--- config.mk ---
export PLATFORM = asap7
export DESIGN_NAME = bs_gnrtr_n_rbtr
export DESIGN_NICKNAME = d
export VERILOG_FILES = /design/src/rtl/bs_gnrtr_n_rbtr.sv
export SDC_FILE = /design/constraint.sdc
export NUM_CORES = 1
export LEC_CHECK = 0
export BUFFER_PORTS_ARGS = -buffer_cell BUFx3_ASAP7_75t_R
export CAP_MARGIN = 20
export CORE_AREA = 1 1 10 11.9
export CORNER = TC
export DETAILED_ROUTE_END_ITERATION = 16
export DIE_AREA = 0 0 11 12.9
export HOLD_SLACK_MARGIN = 12.0
export PLACE_DENSITY = 0.85
export SLEW_MARGIN = 10
export SYNTH_ARGS = -nofsm -noshare
export SYNTH_HDL_FRONTEND = slang
export SYNTH_SLANG_ARGS = --single-unit
--- constraint.sdc ---
# times in ps, capacitances in fF
create_clock -name clk -period 460 [get_ports clk]
set_input_delay 115 -clock clk [delete_from_list [all_inputs] [get_ports clk]]
set_output_delay 115 -clock clk [all_outputs]
set_load 2 [all_outputs]
--- src/rtl/bs_gnrtr_n_rbtr.sv ---
// Shared-bus emulator and round-robin arbiter.
// Each of `bits` independent buses connects `drvrs` FWFT-FIFO devices.
// One pending device per bus is granted at a time. Its head packet is popped
// and delivered to the addressed device, or to every other device on a broadcast.
// Optional feature: define BS_DROP_CNT_EN to add the per-bus saturating drop_cnt port.
module bs_gnrtr_n_rbtr #(
    parameter int unsigned bits      = 1,
    parameter int unsigned drvrs     = 4,
    parameter int unsigned pckg_sz   = 16,
    parameter logic [7:0]  broadcast = 8'hFF
) (
    input  logic                                    clk,
    input  logic                                    reset,
    input  logic [bits-1:0][drvrs-1:0]              pndng,
    output logic [bits-1:0][drvrs-1:0]              push,
    output logic [bits-1:0][drvrs-1:0]              pop,
    input  logic [bits-1:0][drvrs-1:0][pckg_sz-1:0] D_pop,
    output logic [bits-1:0][drvrs-1:0][pckg_sz-1:0] D_push
`ifdef BS_DROP_CNT_EN
    ,
    output logic [bits-1:0][15:0]                   drop_cnt
`endif
);

    localparam int unsigned IDX_W = (drvrs > 1) ? $clog2(drvrs) : 1;

    typedef enum logic [1:0] {
        S_IDLE = 2'd0,
        S_POP  = 2'd1,
        S_PUSH = 2'd2
    } state_t;

    for (genvar b = 0; b < bits; b++) begin : g_bus
        state_t             state;
        state_t             state_nxt;
        logic [IDX_W-1:0]   rr;
        logic [IDX_W-1:0]   rr_nxt;
        logic [IDX_W-1:0]   src;
        logic [IDX_W-1:0]   src_nxt;
        logic [IDX_W-1:0]   sel;
        logic               found;
        logic [pckg_sz-1:0] pkt;
        logic [pckg_sz-1:0] pkt_nxt;
        logic [pckg_sz-1:0] dpush_q;
        logic [pckg_sz-1:0] dpush_nxt;
        logic [drvrs-1:0]   pop_q;
        logic [drvrs-1:0]   pop_nxt;
        logic [drvrs-1:0]   push_q;
        logic [drvrs-1:0]   push_nxt;
        logic [7:0]         dst;

        assign dst = pkt[pckg_sz-1 -: 8];

        // Round-robin pick: first pending device at or after rr, wrapping
        always_comb begin
            int unsigned j;
            j     = 0;
            sel   = '0;
            found = 1'b0;
            for (int unsigned i = 0; i < drvrs; i++) begin
                j = 32'(rr) + i;
                if (j >= drvrs) begin
                    j = j - drvrs;
                end
                if (!found && pndng[b][IDX_W'(j)]) begin
                    found = 1'b1;
                    sel   = IDX_W'(j);
                end
            end
        end

        // State register
        always_ff @(posedge clk or posedge reset) begin
            if (reset) begin
                state <= S_IDLE;
            end else begin
                state <= state_nxt;
            end
        end

        // Next-state: IDLE -> POP -> PUSH -> IDLE, leaving IDLE only on a grant
        always_comb begin
            state_nxt = state;
            unique case (state)
                S_IDLE:  if (found) state_nxt = S_POP;
                S_POP:   state_nxt = S_PUSH;
                S_PUSH:  state_nxt = S_IDLE;
                default: state_nxt = S_IDLE;
            endcase
        end

        // Output/datapath next values; strobes default low so each lasts one cycle
        always_comb begin
            pop_nxt   = '0;
            push_nxt  = '0;
            pkt_nxt   = pkt;
            src_nxt   = src;
            rr_nxt    = rr;
            dpush_nxt = dpush_q;
            unique case (state)
                S_IDLE: begin
                    if (found) begin
                        pop_nxt[sel] = 1'b1;
                        pkt_nxt      = D_pop[b][sel];
                        src_nxt      = sel;
                    end
                end
                S_POP: begin
                    if (32'(src) + 32'd1 >= drvrs) begin
                        rr_nxt = '0;
                    end else begin
                        rr_nxt = src + IDX_W'(1);
                    end
                    dpush_nxt = pkt;
                    if (dst == broadcast) begin
                        push_nxt      = '1;
                        push_nxt[src] = 1'b0;
                    end else if (32'(dst) < drvrs) begin
                        push_nxt[dst[IDX_W-1:0]] = 1'b1;
                    end
                end
                default: ;
            endcase
        end

        // Registered outputs and per-bus context
        always_ff @(posedge clk or posedge reset) begin
            if (reset) begin
                rr      <= '0;
                src     <= '0;
                pkt     <= '0;
                dpush_q <= '0;
                pop_q   <= '0;
                push_q  <= '0;
            end else begin
                rr      <= rr_nxt;
                src     <= src_nxt;
                pkt     <= pkt_nxt;
                dpush_q <= dpush_nxt;
                pop_q   <= pop_nxt;
                push_q  <= push_nxt;
            end
        end

        assign pop[b]    = pop_q;
        assign push[b]   = push_q;
        assign D_push[b] = {drvrs{dpush_q}};

`ifdef BS_DROP_CNT_EN
        logic        drop;
        logic [15:0] dcnt;

        assign drop = (state == S_POP) && (dst != broadcast) && (32'(dst) >= drvrs);

        // Saturating count of packets whose destination matches no device
        always_ff @(posedge clk or posedge reset) begin
            if (reset) begin
                dcnt <= '0;
            end else if (drop && (dcnt != 16'hFFFF)) begin
                dcnt <= dcnt + 16'd1;
            end
        end

        assign drop_cnt[b] = dcnt;
`endif
    end

endmodule

Word-level counts from Yosys, hierarchy flattened
Cells that the tools add are included.
{"block": "op_classes", "n_reduce_logical": 11, "addsub": 9, "n_mux": 36, "eq_ne": 3, "order_cmp": 16, "bitwise_logic": 1}
{"cell": "16-bit binary-select mux with 2-bit select", "n": 1}
{"cell": "2-bit by 3-bit less-than comparator with 1-bit output, second input constant", "n": 7}
{"cell": "2-bit 2-to-1 mux", "n": 10}
{"cell": "4-bit 2-to-1 mux", "n": 5}
{"cell": "16-bit 2-to-1 mux", "n": 1}
{"cell": "3-bit greater-or-equal comparator, second input constant", "n": 4}
{"cell": "1-bit 2-to-1 mux", "n": 11}
{"cell": "1-bit binary-select mux with 2-bit select", "n": 4}
{"cell": "8-bit equality test, second input constant", "n": 1}
{"cell": "8-bit by 3-bit less-than comparator with 1-bit output, second input constant", "n": 1}
{"cell": "2-bit by 1-bit subtractor with 2-bit output, second input constant", "n": 4}
{"cell": "2-bit by 1-bit adder with 3-bit output, second input constant", "n": 2}
{"cell": "2-bit by 2-bit adder with 3-bit output, second input constant", "n": 2}
{"cell": "1-bit demux with 2-bit select", "n": 3}
{"cell": "2-bit by 1-bit greater-or-equal comparator with 1-bit output, second input constant", "n": 3}
{"cell": "1-bit logical AND", "n": 6}
{"cell": "4-bit inverter", "n": 1}
{"cell": "2-bit case mux with 2 select lines", "n": 1}
{"cell": "2-bit by 3-bit greater-or-equal comparator with 1-bit output, second input constant", "n": 1}
{"cell": "1-bit logical NOT", "n": 3}
{"cell": "2-bit by 1-bit adder with 2-bit output, second input constant", "n": 1}
{"cell": "2-bit by 1-bit equality test with 1-bit output, second input constant", "n": 1}
{"cell": "2-bit logical NOT", "n": 1}
{"cell": "2-bit != test, second input constant", "n": 1}
{"cell": "2-bit AND reduction", "n": 1}
{"block": "totals", "wordCells": 83, "out_inout_bits": 72, "in_bits": 70, "register_bits": 46}

Depth between registers and ports, before layout
Gate-level depths: netlist of run 1.
{"block": "logic_depth", "depth_word": 20, "mapped_depth": 8}

Worst setup path after synthesis of run 1
Ideal clock, no wire load.
{"block": "synth_timing", "path_type": "input-to-reg", "startpoint": "input pndng[2] (netlist bit)", "endpoint": "register g_bus[0].pkt[6]", "stages": 7, "path_slack_ps": 128.7, "setup_time_ps": 19.0, "arrival_time_ps": 312.3, "n_path_buf": 2, "t_required_ps": 441.0, "cell_sequence": "BUFx4f OR4x2 NAND3x2 BUFx3 AO21x1 AO31x2 OA31x2"}
{"block": "synth_between", "elab_chain_len": 14, "word_cells_on_any_way": 25}
{"element": "start: declaration", "line_no": "14", "source": "input logic [bits-1:0][drvrs-1:0] pndng,"}
{"element": "1-bit binary-select mux with 2-bit select", "line_no": "65", "source": "if (!found && pndng[b][IDX_W'(j)]) begin"}
{"element": "1-bit 2-to-1 mux (implied by the code)", "line_no": "65"}
{"element": "1-bit 2-to-1 mux", "line_no": "65"}
{"element": "1-bit logical NOT", "line_no": "65"}
{"element": "1-bit logical AND", "line_no": "65"}
{"element": "1-bit 2-to-1 mux", "line_no": "65"}
{"element": "1-bit logical NOT", "line_no": "65"}
{"element": "1-bit logical AND", "line_no": "65"}
{"element": "1-bit 2-to-1 mux", "line_no": "65"}
{"element": "1-bit logical NOT", "line_no": "65"}
{"element": "1-bit logical AND", "line_no": "65"}
{"element": "2-bit 2-to-1 mux", "line_no": "65"}
{"element": "16-bit binary-select mux with 2-bit select", "line_no": "104", "source": "pkt_nxt = D_pop[b][sel];"}
{"element": "16-bit 2-to-1 mux (implied by the code)", "line_no": "104"}
{"element": "end signal: assignment", "line_no": "138", "source": "pkt <= pkt_nxt;"}
{"element": "end: declaration", "line_no": "42", "source": "logic [pckg_sz-1:0] pkt;"}
Parallel ways exist; a longest one is shown, timed or not. The select of a mux whose other input is x is not followed.
A chain may end at the register's enable or synchronous reset.

Worst setup path in the final report of run 1
{"block": "layout_timing", "startpoint": "register g_bus[0].rr[1]", "endpoint": "register g_bus[0].pkt[4]"}
{"block": "layout_between", "elab_chain_len": 16, "word_cells_on_any_way": 40}
{"element": "start: declaration", "line_no": "36", "source": "logic [IDX_W-1:0] rr;"}
{"element": "start signal: assignment", "line_no": "136", "source": "rr <= rr_nxt;"}
{"element": "parallel branches: the longest is 16 deep, another holds 2-bit by 1-bit adder with 3-bit output"}
Parallel ways; which one is timed is not known. The select of a mux whose other input is x is not followed.

==> results.py, run 1 <==
metrics = {
    "placement": {
        "dp_hpwl_um": 814.6,
        "post_dp_cell_area_um2": 57.85,
        "place_congestion": 0.5449,
        "io_buffers": 141,
        "place_inst": 537,
    },
    "finish": {
        "fill_cells": 500,
        "final_common_cell": "BUFx3",
        "drive_gt1_share_pct": 48.60,
        "layout_common_cells": "145 x BUFx3, 46 x DFFASRHQNx1, 46 x TIEHIx1",
        "finalNonFillerCells": 545,
        "area_growth_pct": 26.18,
        "n_antenna_cell": 0,
        "nets": 534,
        "stdcell_area_um2": 58.82,
    },
    "drt": {
        "wl_m4_um": 132,
        "routed_wl_um": 972,
        "ant_nets": 0,
        "vias": 3390,
        "dr_wl_m3_um": 472,
        "avgViaCountPerCell": 6.220,
        "wl_per_cell_um": 1.783,
        "drc_errors": 0,
        "drtIter0Drc": 72,
        "wl_m2_um": 308,
        "firstDrtPassIters": 4,
    },
    "clock_network": {
        "holdBufCountCts": 0,
        "cts_tree": "built",
        "cts_buffer_depth": 2,
        "worstSkewPairLatency_ps": 57,
        "cts_buffers": 5,
        "root_buffer": "BUFx4",
        "clkTransAtPathRegs_ps": 25,
        "cts.sinks": 46,
        "cts_setup_buffers": 0,
        "h-tree-depth": 2,
        "ctsResizeCount": 0,
    },
    "flow_run": {
        "drv_cap": 0,
    },
    "sta": {
        "worstMarginPinSlew_ps": 188.3,
        "grt_setup_unrepaired": "false",
        "fin_skew_ps": 3.621,
        "timing.fmax_mhz": 2889,
        "finalCritPeriodShare_pct": 75.24,
        "final_max_slew_viol_count": 0,
        "fin_setup_tns_ps": 0,
        "period_minus_slack_ps": 346.1,
        "slew_headroom_pct": 41.15,
        "hold_violations": 0,
        "finalSetupViolations": 0,
    },
    "synth": {
        "synth-seq-cells": 46,
        "synth_ff_type": "DFFASRHQNx1",
        "syn_area_um2": 46.61,
        "synth.area.top_cells": "DFFASRHQNx1 37%, OA31x2 9.4%, BUFx2 8.3%",
        "ys_types": 31,
        "async_flop_share_pct": 100.0,
        "synth_top_area_share_pct": 37.41,
        "ys_seq_area_share_pct": 37.41,
        "yosys.area.top_type": "DFFASRHQNx1",
        "syn_area_per_cell_um2": 0.1387,
        "ys_warn_count": 1,
        "postSynthCellCount": 336,
    },
    "critical_path": {
        "crit_top_cell": "AO221x1",
        "crit_fanout": 12,
        "critPathRequiredTime_ps": 513,
        "crit_cells": 6,
        "path_delay_family": "compound AO/OA/AOI/OAI gates",
        "r2r_end": "g_bus[0].pkt[4]",
        "crit_chain": "AND2x2 -> OA21x2 -> AO221x1 -> BUFx3 -> AO221x1 -> OA31x2",
        "crit_slowest_cell": "DFFASRHQNx1",
        "reg2reg_from": "g_bus[0].rr[1]",
        "slowest_delay_ps": 101,
        "end_kind": "flip-flop",
        "reg2reg_depth": 6,
        "worst_ep_arrival_time_ps": 399,
        "start_kind": "flip-flop",
        "r2r_setup_slack_ps": 114,
        "worst-setup-path-type": "flip-flop to flip-flop",
        "crit_buf_inv": 1,
        "crit_path_end": "g_bus[0].pkt[4]",
        "crit_start": "g_bus[0].rr[1]",
    },
    "outcome": {
        "outcome": "complete, no violations",
    },
    "global_route": {
        "grt_overflow_total": 0,
        "groute.usage.overall_pct": 8.132,
        "grt_start_max_net_pins": 47,
        "grt_pass1_vias": 3272,
        "grt_pass1_wl_um": 1532,
    },
    "power_and_ir_drop": {
        "design_power_total_uw": 857.1,
        "power_leakage_uw": 0.04215,
        "powerDensity_nw_per_um2": 14570,
        "ir_drop_uv": 4632,
    },
    "die": {
        "initial_core_util_pct": 48.15,
        "die_height_um": 12.90,
        "coreArea_um2": 96.81,
        "rows": 40,
        "ios": 142,
        "die_x_um": 11,
        "dieArea_um2": 141.9,
    },
    "min_path": {
        "hold_path_class": "flip-flop to flip-flop",
    },
}
[per-stage QoR]
| stage | setup slack [ps] | utilization, % | hold WS (ps) |
|---|---|---|---|
| floorplan | 128.7 | - | 71.31 |
| global placement | 96.25 | 59.76 | 72.56 |
| detailed placement | 92.73 | 59.76 | 72.66 |
| CTS | 116.3 | 60.75 | 69.63 |
| global route | 104.4 | 60.75 | 70.22 |
| finish | 113.9 | 60.75 | 70.35 |
[cell usage after synthesis, drive strengths merged (2+ instances only)]
cell,instances
AND3,39
AND2,11
OR2,2
AO31,9
OR4,3
AO32,4
BUF,69
AOI21,2
OA31,20
NAND2,34
INV,37
AND4,3
AO21,16
DFFASRHQN,46
AO221,9
OA21,22
NOR2,2
[routing by layer]
metal / GRT usage (%) / part of all wire, % / vias up
M5: 2.975 / 6.1 / 2
M7: 0 / 0 / -
M2: 15.88 / 32 / 1734
M4: 3.826 / 14 / 67
M1: - / - / 1307
M6: 0 / 0 / 0
M3: 17.16 / 49 / 280
[kinds of logic after synthesis]
family | share of synthesized area (%)
buf+inv | 15.89
simple gates | 19.33
compound gates | 27.28
flops | 37.41
other cells | 0.09384
[power by group]
part / total, uW / switching, uW / internal (uW) / leakage, uW
Combinational: 539 / 264 / 276 / 0.0327
Clock: 73.9 / 35.8 / 38.2 / 0.00121
Sequential: 244 / 49.1 / 195 / 0.00824
Total: 857 / 348 / 509 / 0.0422
[how the worst min path moves through the flow]
stage | from | endpoint | slack (ps) | cells after the start
finish | g_bus[0].pkt[3] | g_bus[0].dpush_q[3] | 70 | 2
global route | g_bus[0].pkt[3] | g_bus[0].dpush_q[3] | 70 | 2
floorplan | g_bus[0].pkt[0] | g_bus[0].dpush_q[0] | 71 | 2
CTS | g_bus[0].pkt[3] | g_bus[0].dpush_q[3] | 70 | 2
global placement | g_bus[0].pkt[3] | g_bus[0].dpush_q[3] | 73 | 2
detailed placement | g_bus[0].pkt[3] | g_bus[0].dpush_q[3] | 73 | 2
[area by class of cell]
| type | count | area, um2 | share of cell area (%) |
|---|---|---|---|
| well taps | 80 | 2.333 | 3.966 |
| flip-flops and latches | 46 | 17.44 | 29.65 |
| clock buffers | 8 | 0.9623 | 1.636 |
| multi-input cells | 183 | 21.72 | 36.94 |
| inverters | 37 | 1.662 | 2.826 |
| repair buffers | 145 | 12.68 | 21.57 |
| tie cells | 46 | 2.012 | 3.421 |
[registers in the layout (all words and copies together) (netlist names)]
register,cells
pop,4
g_bus.src,2
g_bus.state,2
g_bus.rr,2
g_bus.pkt,16
push,4
g_bus.dpush_q,16
[worst register-to-register path: cells and delay by family (launching register included)]
family | cells | stage delay [ps]
and+or+nand+nor | 1 | 44
buffers and inverters | 1 | 47
AOI/OAI and AO/OA | 4 | 151
DFF | 1 | 101
Power figures use the tool's default switching activity.
==> run 2: changes to the inputs <==
- CORE_AREA: 1 1 10 11.9 -> 1 1 10.3 12.4
- DIE_AREA: 0 0 11 12.9 -> 0 0 11.3 13.4
- PLACE_DENSITY: 0.85 -> 0.83
- clock period: 460 -> 291 ps (I/O delays scaled with it)
==> results.py, run 2 (synthesized netlist as in run 1, its figures left out) <==
metrics = {
    "critical_path": {
        "reg2reg_from": "g_bus[0].rr[0]",
        "worst_ep_arrival_time_ps": 327,
        "critPathRequiredTime_ps": 333,
        "start_kind": "flip-flop",
        "crit_fanout": 5,
        "end_kind": "flip-flop",
        "crit_start": "g_bus[0].rr[0]",
        "worst-setup-path-type": "flip-flop to flip-flop",
    },
    "outcome": {
        "outcome": "complete, no violations",
    },
    "die": {
        "rows": 41,
        "die_height_um": 13.40,
        "coreArea_um2": 102.2,
        "dieArea_um2": 151.4,
        "die_x_um": 11.30,
        "ios": 142,
        "initial_core_util_pct": 45.60,
    },
    "sta": {
        "period_minus_slack_ps": 285.2,
        "fin_skew_ps": 4.122,
        "timing.fmax_mhz": 3506,
        "grt_setup_unrepaired": "false",
        "finalCritPeriodShare_pct": 98.02,
        "worst_hold_slack_ps": 35.67,
        "fin_ws_ps": 5.767,
        "hold_violations": 0,
        "finalSetupViolations": 0,
        "worstMarginPinSlew_ps": 112.5,
        "slew_headroom_pct": 64.83,
        "final_max_slew_viol_count": 0,
    },
    "drt": {
        "drc_errors": 0,
        "drtIter0Drc": 84,
        "ant_nets": 0,
        "firstDrtPassIters": 4,
        "wl_per_cell_um": 1.850,
        "avgViaCountPerCell": 6.280,
        "routed_wl_um": 1049,
        "vias": 3561,
    },
    "finish": {
        "area_growth_pct": 31.22,
        "n_antenna_cell": 0,
        "layout_common_cells": "155 x BUFx3, 46 x DFFASRHQNx1, 46 x TIEHIx1",
        "final_common_cell": "BUFx3",
        "fill_cells": 524,
        "nets": 554,
        "drive_gt1_share_pct": 50.72,
        "reg_top3": "g_bus.dpush_q x16, g_bus.pkt x16",
    },
    "placement": {
        "place_congestion": 0.5397,
        "dp_hpwl_um": 857.7,
        "pre_cts_ws_ps": -7.435,
        "io_buffers": 141,
    },
    "clock_network": {
        "cts_tree": "built",
        "clkTransAtPathRegs_ps": 23,
        "cts_buffer_depth": 2,
        "worstSkewPairLatency_ps": 57,
        "root_buffer": "BUFx4",
        "cts_buffers": 5,
        "cts.sinks": 46,
        "h-tree-depth": 2,
    },
    "global_route": {
        "groute.usage.overall_pct": 8.320,
        "grt_pass1_vias": 3325,
        "grt_overflow_total": 0,
        "grt_pass1_wl_um": 1621,
        "grt_start_max_net_pins": 35,
    },
    "min_path": {
        "hold_path_class": "input pin to async pin",
    },
    "flow_run": {
        "drv_cap": 0,
    },
    "power_and_ir_drop": {
        "power_leakage_uw": 0.04527,
        "ir_drop_uv": 8488,
        "powerDensity_nw_per_um2": 23220,
    },
}
run 2: layout make-up:
class	instances	area, um2	area share [%]
Multi-Input combinational cell	184	21.83	35.69
Sequential cell	46	17.44	28.51
Timing Repair Buffer	164	14.87	24.31
Tap cell	82	2.391	3.909
Tie cell	46	2.012	3.290
Inverter	37	1.662	2.718
Clock buffer	8	0.9623	1.573
run 2: metal layers:
| metal | share of wire, % | GRT usage (%) | wire length, um | up-vias |
|---|---|---|---|---|
| M1 | - | - | - | 1350 |
| M6 | 0 | 0 | 0 | 0 |
| M7 | 0 | 0 | 0 | - |
| M4 | 13 | 3.860 | 136 | 68 |
| M3 | 50 | 17.39 | 527 | 307 |
| M5 | 5.3 | 3.098 | 56 | 0 |
| M2 | 31 | 16.41 | 328 | 1836 |
run 2: where the power goes:
group	switching, uW	internal, uW	leakage (uW)	total [uW]
logic	437	483	0.0358	920
clock network	56.7	60.3	0.00121	117
registers	75.1	308	0.00824	383
total	569	851	0.0453	1420
run 2: worst max-delay path, stage by stage, from the launching register on:
cell and delay [ps]:
DFFASRHQNx1 79, INVx1 27, AND4x1 44, BUFx3 31, OA31x2 32, AO221x1 30, OA31x2 26
run 2: timing repair:
item,in CTS,in global routing
resized for setup,0,1
setup buffers,0,5
hold endpoints to repair,0,0
setup endpoints to repair,0,12
hold buffers,0,0
run 2: final timing paths:
path / to / slack (ps) / cells past startpoint
max reg2reg: g_bus[0].pkt[3] / 6 / 6
min in group clk: g_bus[0].pkt[4] / 49 / 3
max in group asynchronous: g_bus[0].dpush_q[7] / 181 / 3
min: g_bus[0].dpush_q[8] / 36 / 2
max: g_bus[0].pkt[3] / 6 / 6
min reg2reg: g_bus[0].dpush_q[0] / 72 / 2
run 2: per-stage QoR:
stage               cell area (um2)  cells  TNS, ps  utilization, %  power (uW)
floorplan                     48.58    381        0               -        1109
global route                  61.16    567        0           59.83        1473
global placement              59.60    553   -2.055           58.31        1277
finish                        61.16    567        0           59.83        1420
CTS                           60.57    561        0           59.25        1407
detailed placement            59.60    553   -51.77           58.31        1293
==> run 3: changes to the inputs <==
- MAX_ROUTING_LAYER: unset -> M5
- PLACE_DENSITY: 0.83 -> 0.77
==> results.py, run 3 (synthesized netlist as in run 1, its figures left out) <==
metrics = {
    "sta": {
        "fin_skew_ps": 3.993,
        "period_minus_slack_ps": 280.5,
        "finalSetupViolations": 0,
        "fin_ws_ps": 10.47,
        "finalCritPeriodShare_pct": 96.40,
        "grt_setup_unrepaired": "false",
        "slew_headroom_pct": 70.28,
        "hold_violations": 0,
        "worst_hold_slack_ps": 29.94,
        "worstMarginPinSlew_ps": 95.09,
        "fin_setup_tns_ps": 0,
        "timing.fmax_mhz": 3565,
        "final_max_slew_viol_count": 0,
    },
    "critical_path": {
        "crit_top_cell": "OA31x2",
        "crit_slowest_cell": "DFFASRHQNx1",
        "crit_fanout": 6,
        "worst_ep_arrival_time_ps": 322,
        "worst-setup-path-type": "flip-flop to flip-flop",
        "crit_chain": "INVx1 -> AND4x1 -> BUFx6f -> OA31x2 -> AO221x1 -> OA31x2",
        "critPathRequiredTime_ps": 332,
        "slowest_delay_ps": 78,
        "start_kind": "flip-flop",
        "end_kind": "flip-flop",
    },
    "finish": {
        "nets": 550,
        "stdcell_area_um2": 60.62,
        "n_antenna_cell": 0,
        "area_growth_pct": 30.06,
        "reg_top3": "g_bus.dpush_q x16, g_bus.pkt x16",
        "final_common_cell": "BUFx3",
        "regArea_um2": 17.44,
        "fill_cells": 551,
        "drive_gt1_share_pct": 50.21,
        "multi_input_area_um2": 22.00,
        "layout_common_cells": "154 x BUFx3, 46 x DFFASRHQNx1, 46 x TIEHIx1",
    },
    "drt": {
        "firstDrtPassIters": 6,
        "wl_per_cell_um": 1.815,
        "vias": 3492,
        "drtIter0Drc": 75,
        "wl_m2_um": 348,
        "routed_wl_um": 1020,
        "top_layer": "M5",
        "drc_errors": 0,
        "avgViaCountPerCell": 6.214,
        "wl_m4_um": 113,
        "ant_nets": 0,
        "dr_wl_m3_um": 483,
    },
    "clock_network": {
        "clkTransAtPathRegs_ps": 25,
        "holdBufCountCts": 0,
        "root_buffer": "BUFx4",
        "cts_tree": "built",
        "h-tree-depth": 2,
        "cts.sinks": 46,
        "cts_buffers": 5,
        "cts_buffer_depth": 2,
        "worstSkewPairLatency_ps": 57,
    },
    "placement": {
        "pre_cts_ws_ps": -6.915,
        "dp_hpwl_um": 838.3,
        "place_congestion": 0.5773,
        "io_buffers": 141,
        "post_dp_cell_area_um2": 59.34,
    },
    "power_and_ir_drop": {
        "powerDensity_nw_per_um2": 23020,
        "power_leakage_uw": 0.04450,
        "ir_drop_uv": 8108,
    },
    "die": {
        "dieArea_um2": 151.4,
        "die_x_um": 11.30,
        "initial_core_util_pct": 45.60,
        "coreArea_um2": 102.2,
        "die_height_um": 13.40,
        "ios": 142,
        "rows": 41,
    },
    "global_route": {
        "grt_start_max_net_pins": 35,
        "grt_pass1_wl_um": 1564,
        "grt_overflow_total": 0,
        "groute.usage.overall_pct": 10.54,
        "grt_pass1_vias": 3328,
    },
    "min_path": {
        "hold_path_class": "input pin to async pin",
    },
    "outcome": {
        "outcome": "complete, no violations",
    },
    "flow_run": {
        "drv_cap": 0,
    },
}
==> run 3: cell count changes in the layout (fill, tap and decap cells not counted), sizes merged <==
cell	change
BUF	-6
NOR3	+1
==> run 3: worst max-delay path, delay by kind of cell (launching register included) <==
kind / cells / cell delay, ps
buffers and inverters: 2 / 54
AO/OA/AOI/OAI: 3 / 86
AND/OR/NAND/NOR: 1 / 45
flip-flops: 1 / 78
==> run 3: final cells by class <==
type,instances,share of cell area (%)
repair buffers,159,23.42
inverters,37,2.742
well taps,82,3.944
clock buffers,7,1.515
multi-input cells,185,36.29
tie cells,46,3.319
flip-flops and latches,46,28.76
==> run 3: power breakdown <==
group          leakage (uW)  total (uW)  switching, uW  internal [uW]
logic                0.0351         895            429            467
clock network       0.00121         117           57.5           60.0
registers           0.00824         383           74.9            308
total                0.0445        1400            561            834
==> run 3: what timing repair did <==
item,in CTS,in global routing
resized for setup,0,2
setup buffers,0,1
endpoints found under the setup margin,0,12
==> run 3: metrics by stage <==
stage / util (%) / power [uW] / cells
after global routing: 59.31 / 1449 / 562
after CTS: 58.95 / 1394 / 559
final: 59.31 / 1396 / 562
after detailed placement: 58.05 / 1279 / 552
after global placement: 58.05 / 1267 / 552
after floorplan: - / 1109 / 381
==> run 3: layer usage <==
layer | track usage, % | up-vias
M7 | - | -
M1 | - | 1342
M5 | 3.893 | 0
M6 | - | 0
M4 | 2.800 | 74
M2 | 16.86 | 1809
M3 | 16.13 | 267
==> run 3: final timing paths <==
path / from / slack [ps] / to / depth (start not counted)
max: g_bus[0].rr[0] / 10 / g_bus[0].pkt[3] / 6
min: reset / 30 / g_bus[0].dpush_q[9] / 2
max reg2reg: g_bus[0].rr[0] / 10 / g_bus[0].pkt[3] / 6
min reg2reg: g_bus[0].pkt[0] / 69 / g_bus[0].dpush_q[0] / 2
max in group asynchronous: reset / 190 / g_bus[0].pkt[10] / 3
min in group clk: D_pop[51] / 48 / g_bus[0].pkt[3] / 3
